<file path="src/rtl/pwm_decoder.sv">
// pwm_decoder: measures an incoming PWM waveform and recovers its frequency and duty codes
module pwm_decoder #(
  parameter int CNT_W   = 8,
  parameter int TOL     = 1,
  parameter int TIMEOUT = 160
) (
  input  logic       i_clk,
  input  logic       i_rst_n,
  input  logic       i_pwm,
  output logic [1:0] o_freq,
  output logic [3:0] o_duty,
  output logic       o_valid,
  output logic       o_static,
  output logic       o_err,
  output logic       o_update
);
  typedef enum logic [1:0] {S_WAIT, S_MEAS, S_STATIC} state_t;
  localparam logic [CNT_W-1:0] CNT_MAX = '1;
  localparam logic [CNT_W-1:0] CNT_ONE = CNT_W'(1);
  localparam logic [CNT_W-1:0] TO_VAL  = CNT_W'(TIMEOUT);
  logic             meta_q, s_q, sd_q;
  logic [CNT_W-1:0] p_cnt_q, p_cnt_d, h_cnt_q, h_cnt_d, h_q, h_d;
  logic             fall_seen_q, fall_seen_d;
  state_t           state_q, state_d;
  logic [1:0]       freq_q, freq_d;
  logic [3:0]       duty_q, duty_d;
  logic             valid_q, valid_d, stat_q, stat_d, err_q, err_d, update_q, update_d;
  logic             rise, fall, timeout, hit, good;
  logic [1:0]       f;
  logic [3:0]       duty_dec;
  int               dq;
  assign rise    = s_q & ~sd_q;
  assign fall    = ~s_q & sd_q;
  assign timeout = p_cnt_q == TO_VAL;
  assign o_freq   = freq_q;
  assign o_duty   = duty_q;
  assign o_valid  = valid_q;
  assign o_static = stat_q;
  assign o_err    = err_q;
  assign o_update = update_q;
  // Two-flop synchronizer plus a delayed copy for edge detection
  always_ff @(posedge i_clk or negedge i_rst_n) begin
    if (!i_rst_n) begin
      meta_q <= 1'b0;
      s_q    <= 1'b0;
      sd_q   <= 1'b0;
    end else begin
      meta_q <= i_pwm;
      s_q    <= meta_q;
      sd_q   <= s_q;
    end
  end
  // Classify the measured period (lowest code wins) and round the high time to a duty code
  always_comb begin
    f   = 2'd0;
    hit = 1'b0;
    for (int c = 3; c >= 0; c--) begin
      if (int'(p_cnt_q) >= (80 >> c) - TOL && int'(p_cnt_q) <= (80 >> c) + TOL) begin
        hit = 1'b1;
        f   = 2'(c);
      end
    end
    dq       = (int'(h_q) + ((8 >> f) >> 1)) >> (3 - f);
    duty_dec = dq > 10 ? 4'd10 : 4'(dq);
    good     = hit && fall_seen_q && h_q <= p_cnt_q;
  end
  // Counters, high-time capture and state/output next values; a rise beats a coincident timeout
  always_comb begin
    state_d     = state_q;
    freq_d      = freq_q;
    duty_d      = duty_q;
    valid_d     = valid_q;
    stat_d      = stat_q;
    err_d       = err_q;
    update_d    = 1'b0;
    p_cnt_d     = rise ? CNT_ONE : (p_cnt_q == CNT_MAX ? p_cnt_q : p_cnt_q + CNT_ONE);
    h_cnt_d     = rise ? CNT_ONE : (s_q && h_cnt_q != CNT_MAX ? h_cnt_q + CNT_ONE : h_cnt_q);
    h_d         = fall ? h_cnt_q : h_q;
    fall_seen_d = rise ? 1'b0 : (fall ? 1'b1 : fall_seen_q);
    if (rise) begin
      state_d = S_MEAS;
      if (state_q == S_MEAS) begin
        update_d = 1'b1;
        err_d    = ~good;
        if (good) begin
          freq_d  = f;
          duty_d  = duty_dec;
          valid_d = 1'b1;
          stat_d  = 1'b0;
        end
      end
    end else if (fall && state_q == S_STATIC) begin
      state_d = S_WAIT;
      p_cnt_d = CNT_ONE;
      stat_d  = 1'b0;
      valid_d = 1'b0;
    end else if (timeout && state_q != S_STATIC) begin
      state_d  = S_STATIC;
      valid_d  = 1'b1;
      stat_d   = 1'b1;
      duty_d   = s_q ? 4'd10 : 4'd0;
      err_d    = 1'b0;
      update_d = 1'b1;
    end
  end
  // Measurement and decoded-output registers
  always_ff @(posedge i_clk or negedge i_rst_n) begin
    if (!i_rst_n) begin
      p_cnt_q     <= '0;
      h_cnt_q     <= '0;
      h_q         <= '0;
      fall_seen_q <= 1'b0;
      state_q     <= S_WAIT;
      freq_q      <= 2'd0;
      duty_q      <= 4'd0;
      valid_q     <= 1'b0;
      stat_q      <= 1'b0;
      err_q       <= 1'b0;
      update_q    <= 1'b0;
    end else begin
      p_cnt_q     <= p_cnt_d;
      h_cnt_q     <= h_cnt_d;
      h_q         <= h_d;
      fall_seen_q <= fall_seen_d;
      state_q     <= state_d;
      freq_q      <= freq_d;
      duty_q      <= duty_d;
      valid_q     <= valid_d;
      stat_q      <= stat_d;
      err_q       <= err_d;
      update_q    <= update_d;
    end
  end
endmodule

</file>
<file path="config.mk">
export PLATFORM = ihp-sg13g2
export DESIGN_NAME = pwm_decoder
export DESIGN_NICKNAME = d
export VERILOG_FILES = /design/src/rtl/pwm_decoder.sv
export SDC_FILE = /design/constraint.sdc
export NUM_CORES = 1
export LEC_CHECK = 0
export BUFFER_PORTS_ARGS = -buffer_cell sg13g2_buf_2
export CAP_MARGIN = 20
export CELL_PAD_IN_SITES_DETAIL_PLACEMENT = 1
export CELL_PAD_IN_SITES_GLOBAL_PLACEMENT = 1
export CORE_MARGIN = 20
export CORE_UTILIZATION = 45
export DETAILED_ROUTE_END_ITERATION = 10
export GPL_ROUTABILITY_DRIVEN = 0
export HOLD_SLACK_MARGIN = 0.06
export PLACE_DENSITY = 0.82
export SETUP_SLACK_MARGIN = 0.1
export SLEW_MARGIN = 10
export SYNTH_ARGS = -nofsm -noshare
export SYNTH_HDL_FRONTEND = slang
export SYNTH_SLANG_ARGS = --single-unit
</file>
<file path="constraint.sdc">
create_clock -name i_clk -period 4.1 [get_ports i_clk]
set_input_delay 0.615 -clock i_clk [delete_from_list [all_inputs] [get_ports i_clk]]
set_output_delay 0.615 -clock i_clk [all_outputs]
set_load 0.05 [all_outputs]
</file>
==> impl_metrics.ini, run 1 <==
[outcome]
status = complete, no violations

[timing]
worst_pin_slew_ns = 0.320
fmax_mhz = 491
rsz0062_at_grt = no
setup_slack_ns = 2.06
worst_clock_skew_ns = 0.00475
hold_violations = 0
report.final.slew_viol_count = 0
drv_fanout = 0
period_share = 0.497
fin_crit_ns = 2.04
slew_headroom = 0.872
tns_ns = 0
finalSetupViolCount = 0

[detailed_routing]
wirelength_um = 7630
vias = 2101
routedWlPerCell_um = 24.5
firstDrtPassIters = 5
postRouteAntennaNets = 0
drt_iter0_drc = 106
drc = 0
vias_per_cell = 6.76

[setup_path]
crit_fanout = 8
worstSetupEndpointType = flop
crit_required_ns = 4.20
reg2reg_depth = 11
worstSetupStartpointType = flop
arrival_ns = 2.14
critPathKind = reg -> reg
r2r_setup_slack_ns = 2.06

[min_path]
hold_path_class = reg -> reg
holdPathStages = 0

[synth]
yosysWarnings = 1
synth_xor_area_frac = 0.0232
synth_commonest_cells = dfrbpq_1, o21ai_1, nor2_1
netlist_top_cells_area = dfrbpq_1, o21ai_1, nor2_1
synth_compound_area_frac = 0.176
synth-seq-cells = 40
synthSimpleGateAreaFrac = 0.248
synth_comb_area_leader = simple AND/OR/NAND/NOR gates
ys.flop_type = dfrbpq_1
ys_seq_area_frac = 0.447
synthMuxAreaShare = 0.0340
avgSynthCellArea_um2 = 15.4
synth_top_area_share = 0.447
yosysMostFrequentCell = dfrbpq_1
yosysTopAreaCell = dfrbpq_1
synth_cells = 284
synth_fp_nets = 287
yosysUniqueCellTypes = 35
synth_area_um2 = 4380

[finish]
nFillCells = 642
drive_above_1_share = 0.0997
antennaDiodeCount = 0
nets = 316
area_delta_synth_final_pct = 4.31

[global_route]
grt_max_degree = 9
track_usage = 0.0556
antenna_found_initial = 0
grt_pass1_wl_um = 12600
grt_pass1_vias = 2166
grt_overflow = 0

[clocking]
path_clk_slew_ns = 0.04
cts-root-buf = buf_4
clock_latency_ns = 0.22
ctsHtreeMaxLevel = 3
cts_tree = done
cts_sinks = 40
cts-hold-fix-buffers = 0
cts.repair.resized = 0
postCtsSetupBuffers = 0
numCtsBuffers = 9
clockBufferDepth = 2

[pwr]
ir_drop_v = 0.00204
p_per_area_nw_per_um2 = 241
power_leakage_nw = 284

[place]
dp_slack_ns = 2.09
port_buffers = 12
hpwl_um = 6170

[floorplan]
initial_core_util = 0.471
row_count = 25
dieArea_um2 = 19200
die_y_um = 139
io_pins = 13
coreArea_um2 = 9300
nWellTaps = 0
fp.dieW_um = 139

[flow_run]
drv_cap = 0
[worst max-delay path: stages, from the launching register on]
cell	delay (ns)
dfrbpq_1	0.23
buf_1	0.16
nor2b_2	0.20
a22oi_1	0.09
a221oi_1	0.19
buf_1	0.21
or3_2	0.14
a221oi_1	0.08
nor4_1	0.26
mux2_2	0.20
o21ai_1	0.07
a21o_1	0.11
[state kept, by name, indices dropped and copies added (netlist names), 2 cells and up]
name	flops
p_cnt_q	8
h_cnt_q	8
o_freq	2
state_q	2
o_duty	4
h_q	8
[kinds of logic after synthesis]
family	after synthesis
simple gates	117
compound gates	76
flops	40
buf+inv	36
mux	8
xor+xnor	7
[cell type report]
cell class	instances	area, um^2	share of cell area
flip-flops and latches	40	1960	0.429
multi-input cells	208	2110	0.461
inverters	24	131	0.0286
repair buffers	30	240	0.0524
clock buffers	9	131	0.0286
[path summary, 6_finish.rpt]
path | from | to
max | p_cnt_q[4] | o_duty[0]
min | meta_q | s_q
max reg2reg | p_cnt_q[4] | o_duty[0]
min reg2reg | meta_q | s_q
max in group asynchronous | i_rst_n | o_duty[0]
min in group asynchronous | i_rst_n | h_cnt_q[6]
[where the power goes]
part | switching [mW] | internal, mW
Clock | 0.0815 | 0.0804
Combinational | 0.187 | 0.112
Sequential | 0.0335 | 0.606
[cell usage in the layout (no fill, tap or decap)]
cell and count:
nand2b_1 8, nand3_1 8, nor4_1 4, nor2_1 25, or2_2 1, a221oi_1 8
dfrbpq_1 40, nand2_1 24, nand3b_1 1, and2_1 7, a21oi_1 18, o21ai_1 34
nor4_2 3, nor2b_1 7, xnor2_1 6, or4_1 1, xor2_1 1, buf_4 9
or3_1 1, nor3_2 2, a22oi_1 11, buf_2 12, or2_1 4, a21o_1 5
mux2_1 6, nand4_1 2, inv_1 24, and4_1 1, mux2_2 2, buf_1 18
or3_2 1, nor2b_2 1, and3_1 6, nor3_1 10
[per-layer routing]
metal | wire [um] | global-route usage | vias to the layer above | share of wire
Metal2 | 4130 | 0.137 | 992 | 0.54
Metal3 | 3330 | 0.0901 | 24 | 0.44
Metal4 | 166 | 0.000725 | 0 | 0.022
Metal1 | - | - | 1085 | -
Metal5 | 0 | 0 | - | 0
[metrics by stage]
stage	cells	instance area [um^2]	utilization	power [mW]	hold slack [ns]
6_report	311	4570	0.491	1.10	0.196
5_1_grt	311	4570	0.491	1.15	0.205
4_1_cts	311	4570	0.491	1.11	0.199
3_5_place_dp	302	4440	0.477	0.945	0.188
3_3_place_gp	302	4440	0.477	0.936	0.185
2_1_floorplan	284	4380	-	0.893	0.184
(Power assumes the default switching activity.)
==> inputs of run 2 (changes only) <==
--- a/config.mk
+++ b/config.mk
@@ -5,6 +5,7 @@
 export SDC_FILE = /design/constraint.sdc
 export NUM_CORES = 1
 export LEC_CHECK = 0
+export ABC_AREA = 1
 export BUFFER_PORTS_ARGS = -buffer_cell sg13g2_buf_2
 export CAP_MARGIN = 20
 export CELL_PAD_IN_SITES_DETAIL_PLACEMENT = 1
@@ -14,7 +15,7 @@
 export DETAILED_ROUTE_END_ITERATION = 10
 export GPL_ROUTABILITY_DRIVEN = 0
 export HOLD_SLACK_MARGIN = 0.06
-export PLACE_DENSITY = 0.82
+export PLACE_DENSITY = 0.83
 export SETUP_SLACK_MARGIN = 0.1
 export SLEW_MARGIN = 10
 export SYNTH_ARGS = -nofsm -noshare
==> constraint.sdc (replaced) <==
create_clock -name i_clk -period 1.9 [get_ports i_clk]
set_input_delay 0.285 -clock i_clk [delete_from_list [all_inputs] [get_ports i_clk]]
set_output_delay 0.285 -clock i_clk [all_outputs]
set_load 0.05 [all_outputs]
==> run 2 against run 1 <==
  * Register-to-register slack got worse by 2.0 ns
  * Die area is 4.4% lower
  * Fmax grew 12%
  * Utilization grew 4.3 points
  * Total power up 98%
  * Setup slack got worse by 2.0 ns
  * Largest cell class is now sequential cells
  * Non-clock buffer count is 12 higher
  * Design area grew 0.79%
  * Clock power rose by 120%
  * Critical path depth grew 6
  * Final cell count grew 9.3%
==> impl_metrics.ini, run 2 <==
[clocking]
numCtsBuffers = 9
path_clk_slew_ns = 0.05
ctsHtreeMaxLevel = 3
cts-root-buf = buf_4
cts_tree = done
clock_latency_ns = 0.23
clockBufferDepth = 2
cts_sinks = 40
cts-hold-fix-buffers = 0

[synth]
synth_comb_area_leader = simple AND/OR/NAND/NOR gates
synth_fp_nets = 294
synth_area_um2 = 4110
yosysUniqueCellTypes = 26
synth-seq-cells = 40
ys_seq_area_frac = 0.477
synthMuxAreaShare = 0.00883
synth_xor_area_frac = 0.0141
synth_cells = 291
yosysMostFrequentCell = nand2_1
avgSynthCellArea_um2 = 14.1
yosysTopAreaCell = dfrbpq_1
netlist_top_cells_area = dfrbpq_1, nand2_1, nor2_1
synth_top_area_share = 0.477
ys.flop_type = dfrbpq_1
yosysWarnings = 1
synthSimpleGateAreaFrac = 0.311
synth_compound_area_frac = 0.128
synth_commonest_cells = nand2_1, dfrbpq_1, inv_1

[detailed_routing]
vias = 2033
highest_layer = Metal4
wl_metal2_um = 4580
vias_per_cell = 5.98
wirelength_um = 7960
wl_metal3_um = 3270
routed-wl-metal4_um = 104
postRouteAntennaNets = 0
routedWlPerCell_um = 23.4
drc = 0
firstDrtPassIters = 4
drt_iter0_drc = 50

[flow_run]
drv_cap = 0

[timing]
fin_crit_ns = 1.82
worst_clock_skew_ns = 0.00829
fmax_mhz = 550
period_share = 0.956
finalSetupViolCount = 0
rsz0062_at_grt = yes
tns_ns = 0
hold_violations = 0
holdWs_ns = 0.150
report.final.slew_viol_count = 0
worst_pin_slew_ns = 0.337
slew_headroom = 0.866
drv_fanout = 0

[min_path]
hold_path_class = in -> reg

[outcome]
status = complete, no violations

[floorplan]
row_count = 24
fp.dieW_um = 136
coreArea_um2 = 8620
dieArea_um2 = 18400
initial_core_util = 0.477
die_y_um = 136
io_pins = 13
nWellTaps = 0

[setup_path]
crit_fanout = 7
worstSetupEndpointType = flop
critPathKind = reg -> reg
crit_required_ns = 2.00
arrival_ns = 1.92
worstSetupStartpointType = flop

[finish]
layout_commonest_cell = nand2_1
register_area_um2 = 1970
layout_common_cells = nand2_1, dfrbpq_1, inv_1
nets = 345
area_delta_synth_final_pct = 12.1
nFillCells = 645
antennaDiodeCount = 0
drive_above_1_share = 0.203
multiInputGateArea_um2 = 1930
reg_top3 = h_cnt_q (8), h_q (8), p_cnt_q (8)

[pwr]
power_leakage_nw = 228
ir_drop_v = 0.00421
p_per_area_nw_per_um2 = 473

[global_route]
antenna_found_initial = 0
grt_pass1_wl_um = 12800
grt_max_degree = 9
grt_overflow = 0
track_usage = 0.0626
grt_pass1_vias = 2083

[place]
port_buffers = 12
hpwl_um = 6190
run 2: cell count changes after synthesis, moves of 5 or more:
cell / previous run / this run
nand2_1: 24 / 53
nand2_2: 0 / 12
nand3_1: 8 / 20
o21ai_1: 34 / 23
a221oi_1: 8 / 0
inv_1: 24 / 31
nor2_2: 0 / 7
buf_4: 6 / 0
and2_1: 7 / 2
nand2b_1: 8 / 3
run 2: timing repair:
item | in CTS | in global routing
setup buffers | 6 | 13
setup endpoints to repair | 2 | 5
hold endpoints to repair | 0 | 0
pin swaps | 4 | 10
gates resized for setup | 6 | 12
run 2: cell families after synthesis:
family          Yosys count
compound gates           55
flops                    40
simple gates            150
xor+xnor                  4
buf+inv                  40
mux                       2
run 2: per-layer routing:
layer,up-vias,global-route usage
Metal1,1087,-
Metal2,931,0.164
Metal3,15,0.0950
Metal4,0,0
Metal5,-,0
run 2: per-stage QoR:
step	instance area, um^2	total power, mW	cells	setup slack [ns]	utilization
floorplan	4110	1.67	291	0.385	-
global placement	4290	1.79	312	0.160	0.497
detailed placement	4290	1.80	312	0.0791	0.497
CTS	4470	2.17	327	0.101	0.519
global route	4600	2.28	340	-0.0586	0.534
finish	4600	2.18	340	0.0832	0.534
run 2: final timing paths:
check,slack [ns],startpoint,cells after the start,endpoint
max in group asynchronous,1.18,i_rst_n,3,o_err
min in group asynchronous,0.30,i_rst_n,1,p_cnt_q[7]
worst min register to register,0.20,meta_q,0,s_q
worst max-delay path,0.08,p_cnt_q[1],17,o_duty[3]
worst max register to register,0.08,p_cnt_q[1],17,o_duty[3]
worst min-delay path,0.15,i_pwm,1,meta_q
run 2: report_power, final:
| group | switching, mW | internal, mW |
|---|---|---|
| combinational | 0.309 | 0.169 |
| sequential | 0.0692 | 1.27 |
| clock | 0.183 | 0.174 |
| total | 0.562 | 1.62 |
run 2: area by class of cell:
| class | count | area share |
|---|---|---|
| Clock buffer | 9 | 0.0284 |
| Inverter | 38 | 0.0528 |
| Timing Repair Buffer | 42 | 0.0713 |
| Multi-Input combinational cell | 211 | 0.419 |
| Sequential cell | 40 | 0.429 |
run 2: critical path, stage by stage (launching register included):
cell      delay (ns)
dfrbpq_2        0.23
nand2_2         0.05
nand2_2         0.06
nand3_1         0.09
buf_1           0.10
nand2_2         0.07
nor2_2          0.10
nor2_2          0.05
o21ai_1         0.15
nand4_1         0.17
buf_1           0.12
nand3_1         0.06
and2_1          0.11
nand2_2         0.05
a21oi_2         0.10
nand2_2         0.08
nand2_2         0.04
o21ai_1         0.07
==> inputs of run 3 (changes only) <==
--- a/config.mk
+++ b/config.mk
@@ -10,7 +10,7 @@
 export CAP_MARGIN = 20
 export CELL_PAD_IN_SITES_DETAIL_PLACEMENT = 1
 export CELL_PAD_IN_SITES_GLOBAL_PLACEMENT = 1
-export CORE_MARGIN = 20
+export CORE_MARGIN = 24
 export CORE_UTILIZATION = 45
 export DETAILED_ROUTE_END_ITERATION = 10
 export GPL_ROUTABILITY_DRIVEN = 0
==> run 3 against run 2 <==
  * Setup slack improved by 0.062 ns
  * Global-route usage fell by 0.65 points
  * Clock-buffer cell count did not move
  * Utilization fell by 0.56 points
  * Sequential cell count did not move
  * Largest cell class unchanged
==> impl_metrics.ini, run 3 (synthesis results as in run 2) <==
[outcome]
status = complete, no violations

[setup_path]
cp_cell_sequence = nand3_1, nand2_2, nand2_2, nor2_2, a21oi_2, o21ai_1, nand4_1, nand2_1, nand2_2, nand2_2, nand3_1, nand2_2, nand2_2, nand3_1, nand2_1, nand2_1
worstSetupEndpointType = flop
crit_fanout = 7
cpPeakStageDelay_ns = 0.24
worstSetupStartpointType = flop
arrival_ns = 1.87
critPathKind = reg -> reg
critPathSlowestCell = dfrbpq_2
cpMostUsedCell = nand2_2
crit_required_ns = 2.01

[timing]
finalSetupViolCount = 0
report.final.slew_viol_count = 0
holdWs_ns = 0.147
period_share = 0.924
rsz0062_at_grt = yes
setup_slack_ns = 0.145
worst_pin_slew_ns = 0.318
worst_clock_skew_ns = 0.00385
fin_crit_ns = 1.76
slew_headroom = 0.873
fmax_mhz = 570
drv_fanout = 0
hold_violations = 0

[finish]
layout_commonest_cell = nand2_1
nets = 344
layout_common_cells = nand2_1, dfrbpq_1, inv_1
design_area_um2 = 4580
drive_above_1_share = 0.189
nFillCells = 631
antennaDiodeCount = 0
reg_top3 = h_cnt_q (8), h_q (8), p_cnt_q (8)
area_delta_synth_final_pct = 11.4

[pwr]
pwr-share-seq = 0.616
ir_drop_v = 0.00328
power_frac_comb = 0.222
internal_power_mw = 1.62
clockPowerShare = 0.162
switching_share = 0.256
netSwitchingPower_mw = 0.557
power_leakage_nw = 236
p_per_area_nw_per_um2 = 475

[global_route]
grt_pass1_wl_um = 12800
track_usage = 0.0561
grt_max_degree = 9
grt_pass1_vias = 2017
antenna_found_initial = 0
grt_overflow = 0

[detailed_routing]
vias_per_cell = 5.99
vias = 2032
wirelength_um = 8120
firstDrtPassIters = 4
postRouteAntennaNets = 0
routedWlPerCell_um = 24.0
drt_iter0_drc = 147
drc = 0

[floorplan]
initial_core_util = 0.474
io_pins = 13
die_y_um = 144
fp.dieW_um = 144
coreArea_um2 = 8670
row_count = 24
dieArea_um2 = 20600
nWellTaps = 0

[clocking]
numCtsBuffers = 9
clockBufferDepth = 2
clock_latency_ns = 0.22
ctsHtreeMaxLevel = 3
cts-root-buf = buf_4
cts_sinks = 40
cts_tree = done
path_clk_slew_ns = 0.04

[flow_run]
drv_cap = 0

[place]
port_buffers = 12
dp_slack_ns = 0.0835
place_area_um2 = 4280
hpwl_um = 6410

[min_path]
hold_path_class = in -> reg
[run 3: area by class of cell]
type / count / area (um^2) / share of cell area
flip-flops and latches: 40 / 1970 / 0.431
multi-input cells: 211 / 1920 / 0.419
repair buffers: 41 / 319 / 0.0697
inverters: 38 / 238 / 0.0519
clock buffers: 9 / 131 / 0.0285
[run 3: power groups by stage]
stage | clock network, mW | registers (mW) | logic (mW)
floorplan | 0 | 1.38 | 0.287
global placement | 0 | 1.34 | 0.448
detailed placement | 0 | 1.35 | 0.459
CTS | 0.359 | 1.34 | 0.462
global route | 0.390 | 1.35 | 0.538
finish | 0.352 | 1.34 | 0.482
[run 3: stage by stage]
stage	setup TNS (ns)	std cells	power [mW]	utilization
floorplan	0	291	1.67	-
global placement	0	312	1.79	0.494
detailed placement	0	312	1.81	0.494
CTS	0	322	2.16	0.511
global route	-0.0252	339	2.28	0.528
finish	0	339	2.17	0.528
[run 3: what timing repair did]
item / CTS / global route
setup buffers: 1 / 17
pin swaps: 4 / 14
resized for setup: 5 / 8
hold buffers: 0 / 0
endpoints found under the setup margin: 3 / 4
[run 3: critical path, delay by kind of cell, from the launching register on]
kind	cells	cell delay [ns]
flip-flops	1	0.24
AO/OA/AOI/OAI	2	0.23
AND/OR/NAND/NOR	14	1.18
[run 3: final timing paths]
path                             from    endpoint  slack (ns)  depth (start not counted)
hold / removal                  i_pwm      meta_q        0.15                          1
hold reg to reg                meta_q         s_q        0.20                          0
setup reg to reg           p_cnt_q[1]   o_duty[1]        0.14                         16
min in group asynchronous     i_rst_n  p_cnt_q[6]        0.29                          1
setup / recovery           p_cnt_q[1]   o_duty[1]        0.14                         16
max in group asynchronous     i_rst_n     o_valid        1.28                          2
[run 3: per-layer routing]
layer,global-route usage,routed length [um],vias to the layer above
Metal4,0,168,0
Metal1,-,-,1088
Metal2,0.154,4730,920
Metal5,0,0,-
Metal3,0.0793,3230,24
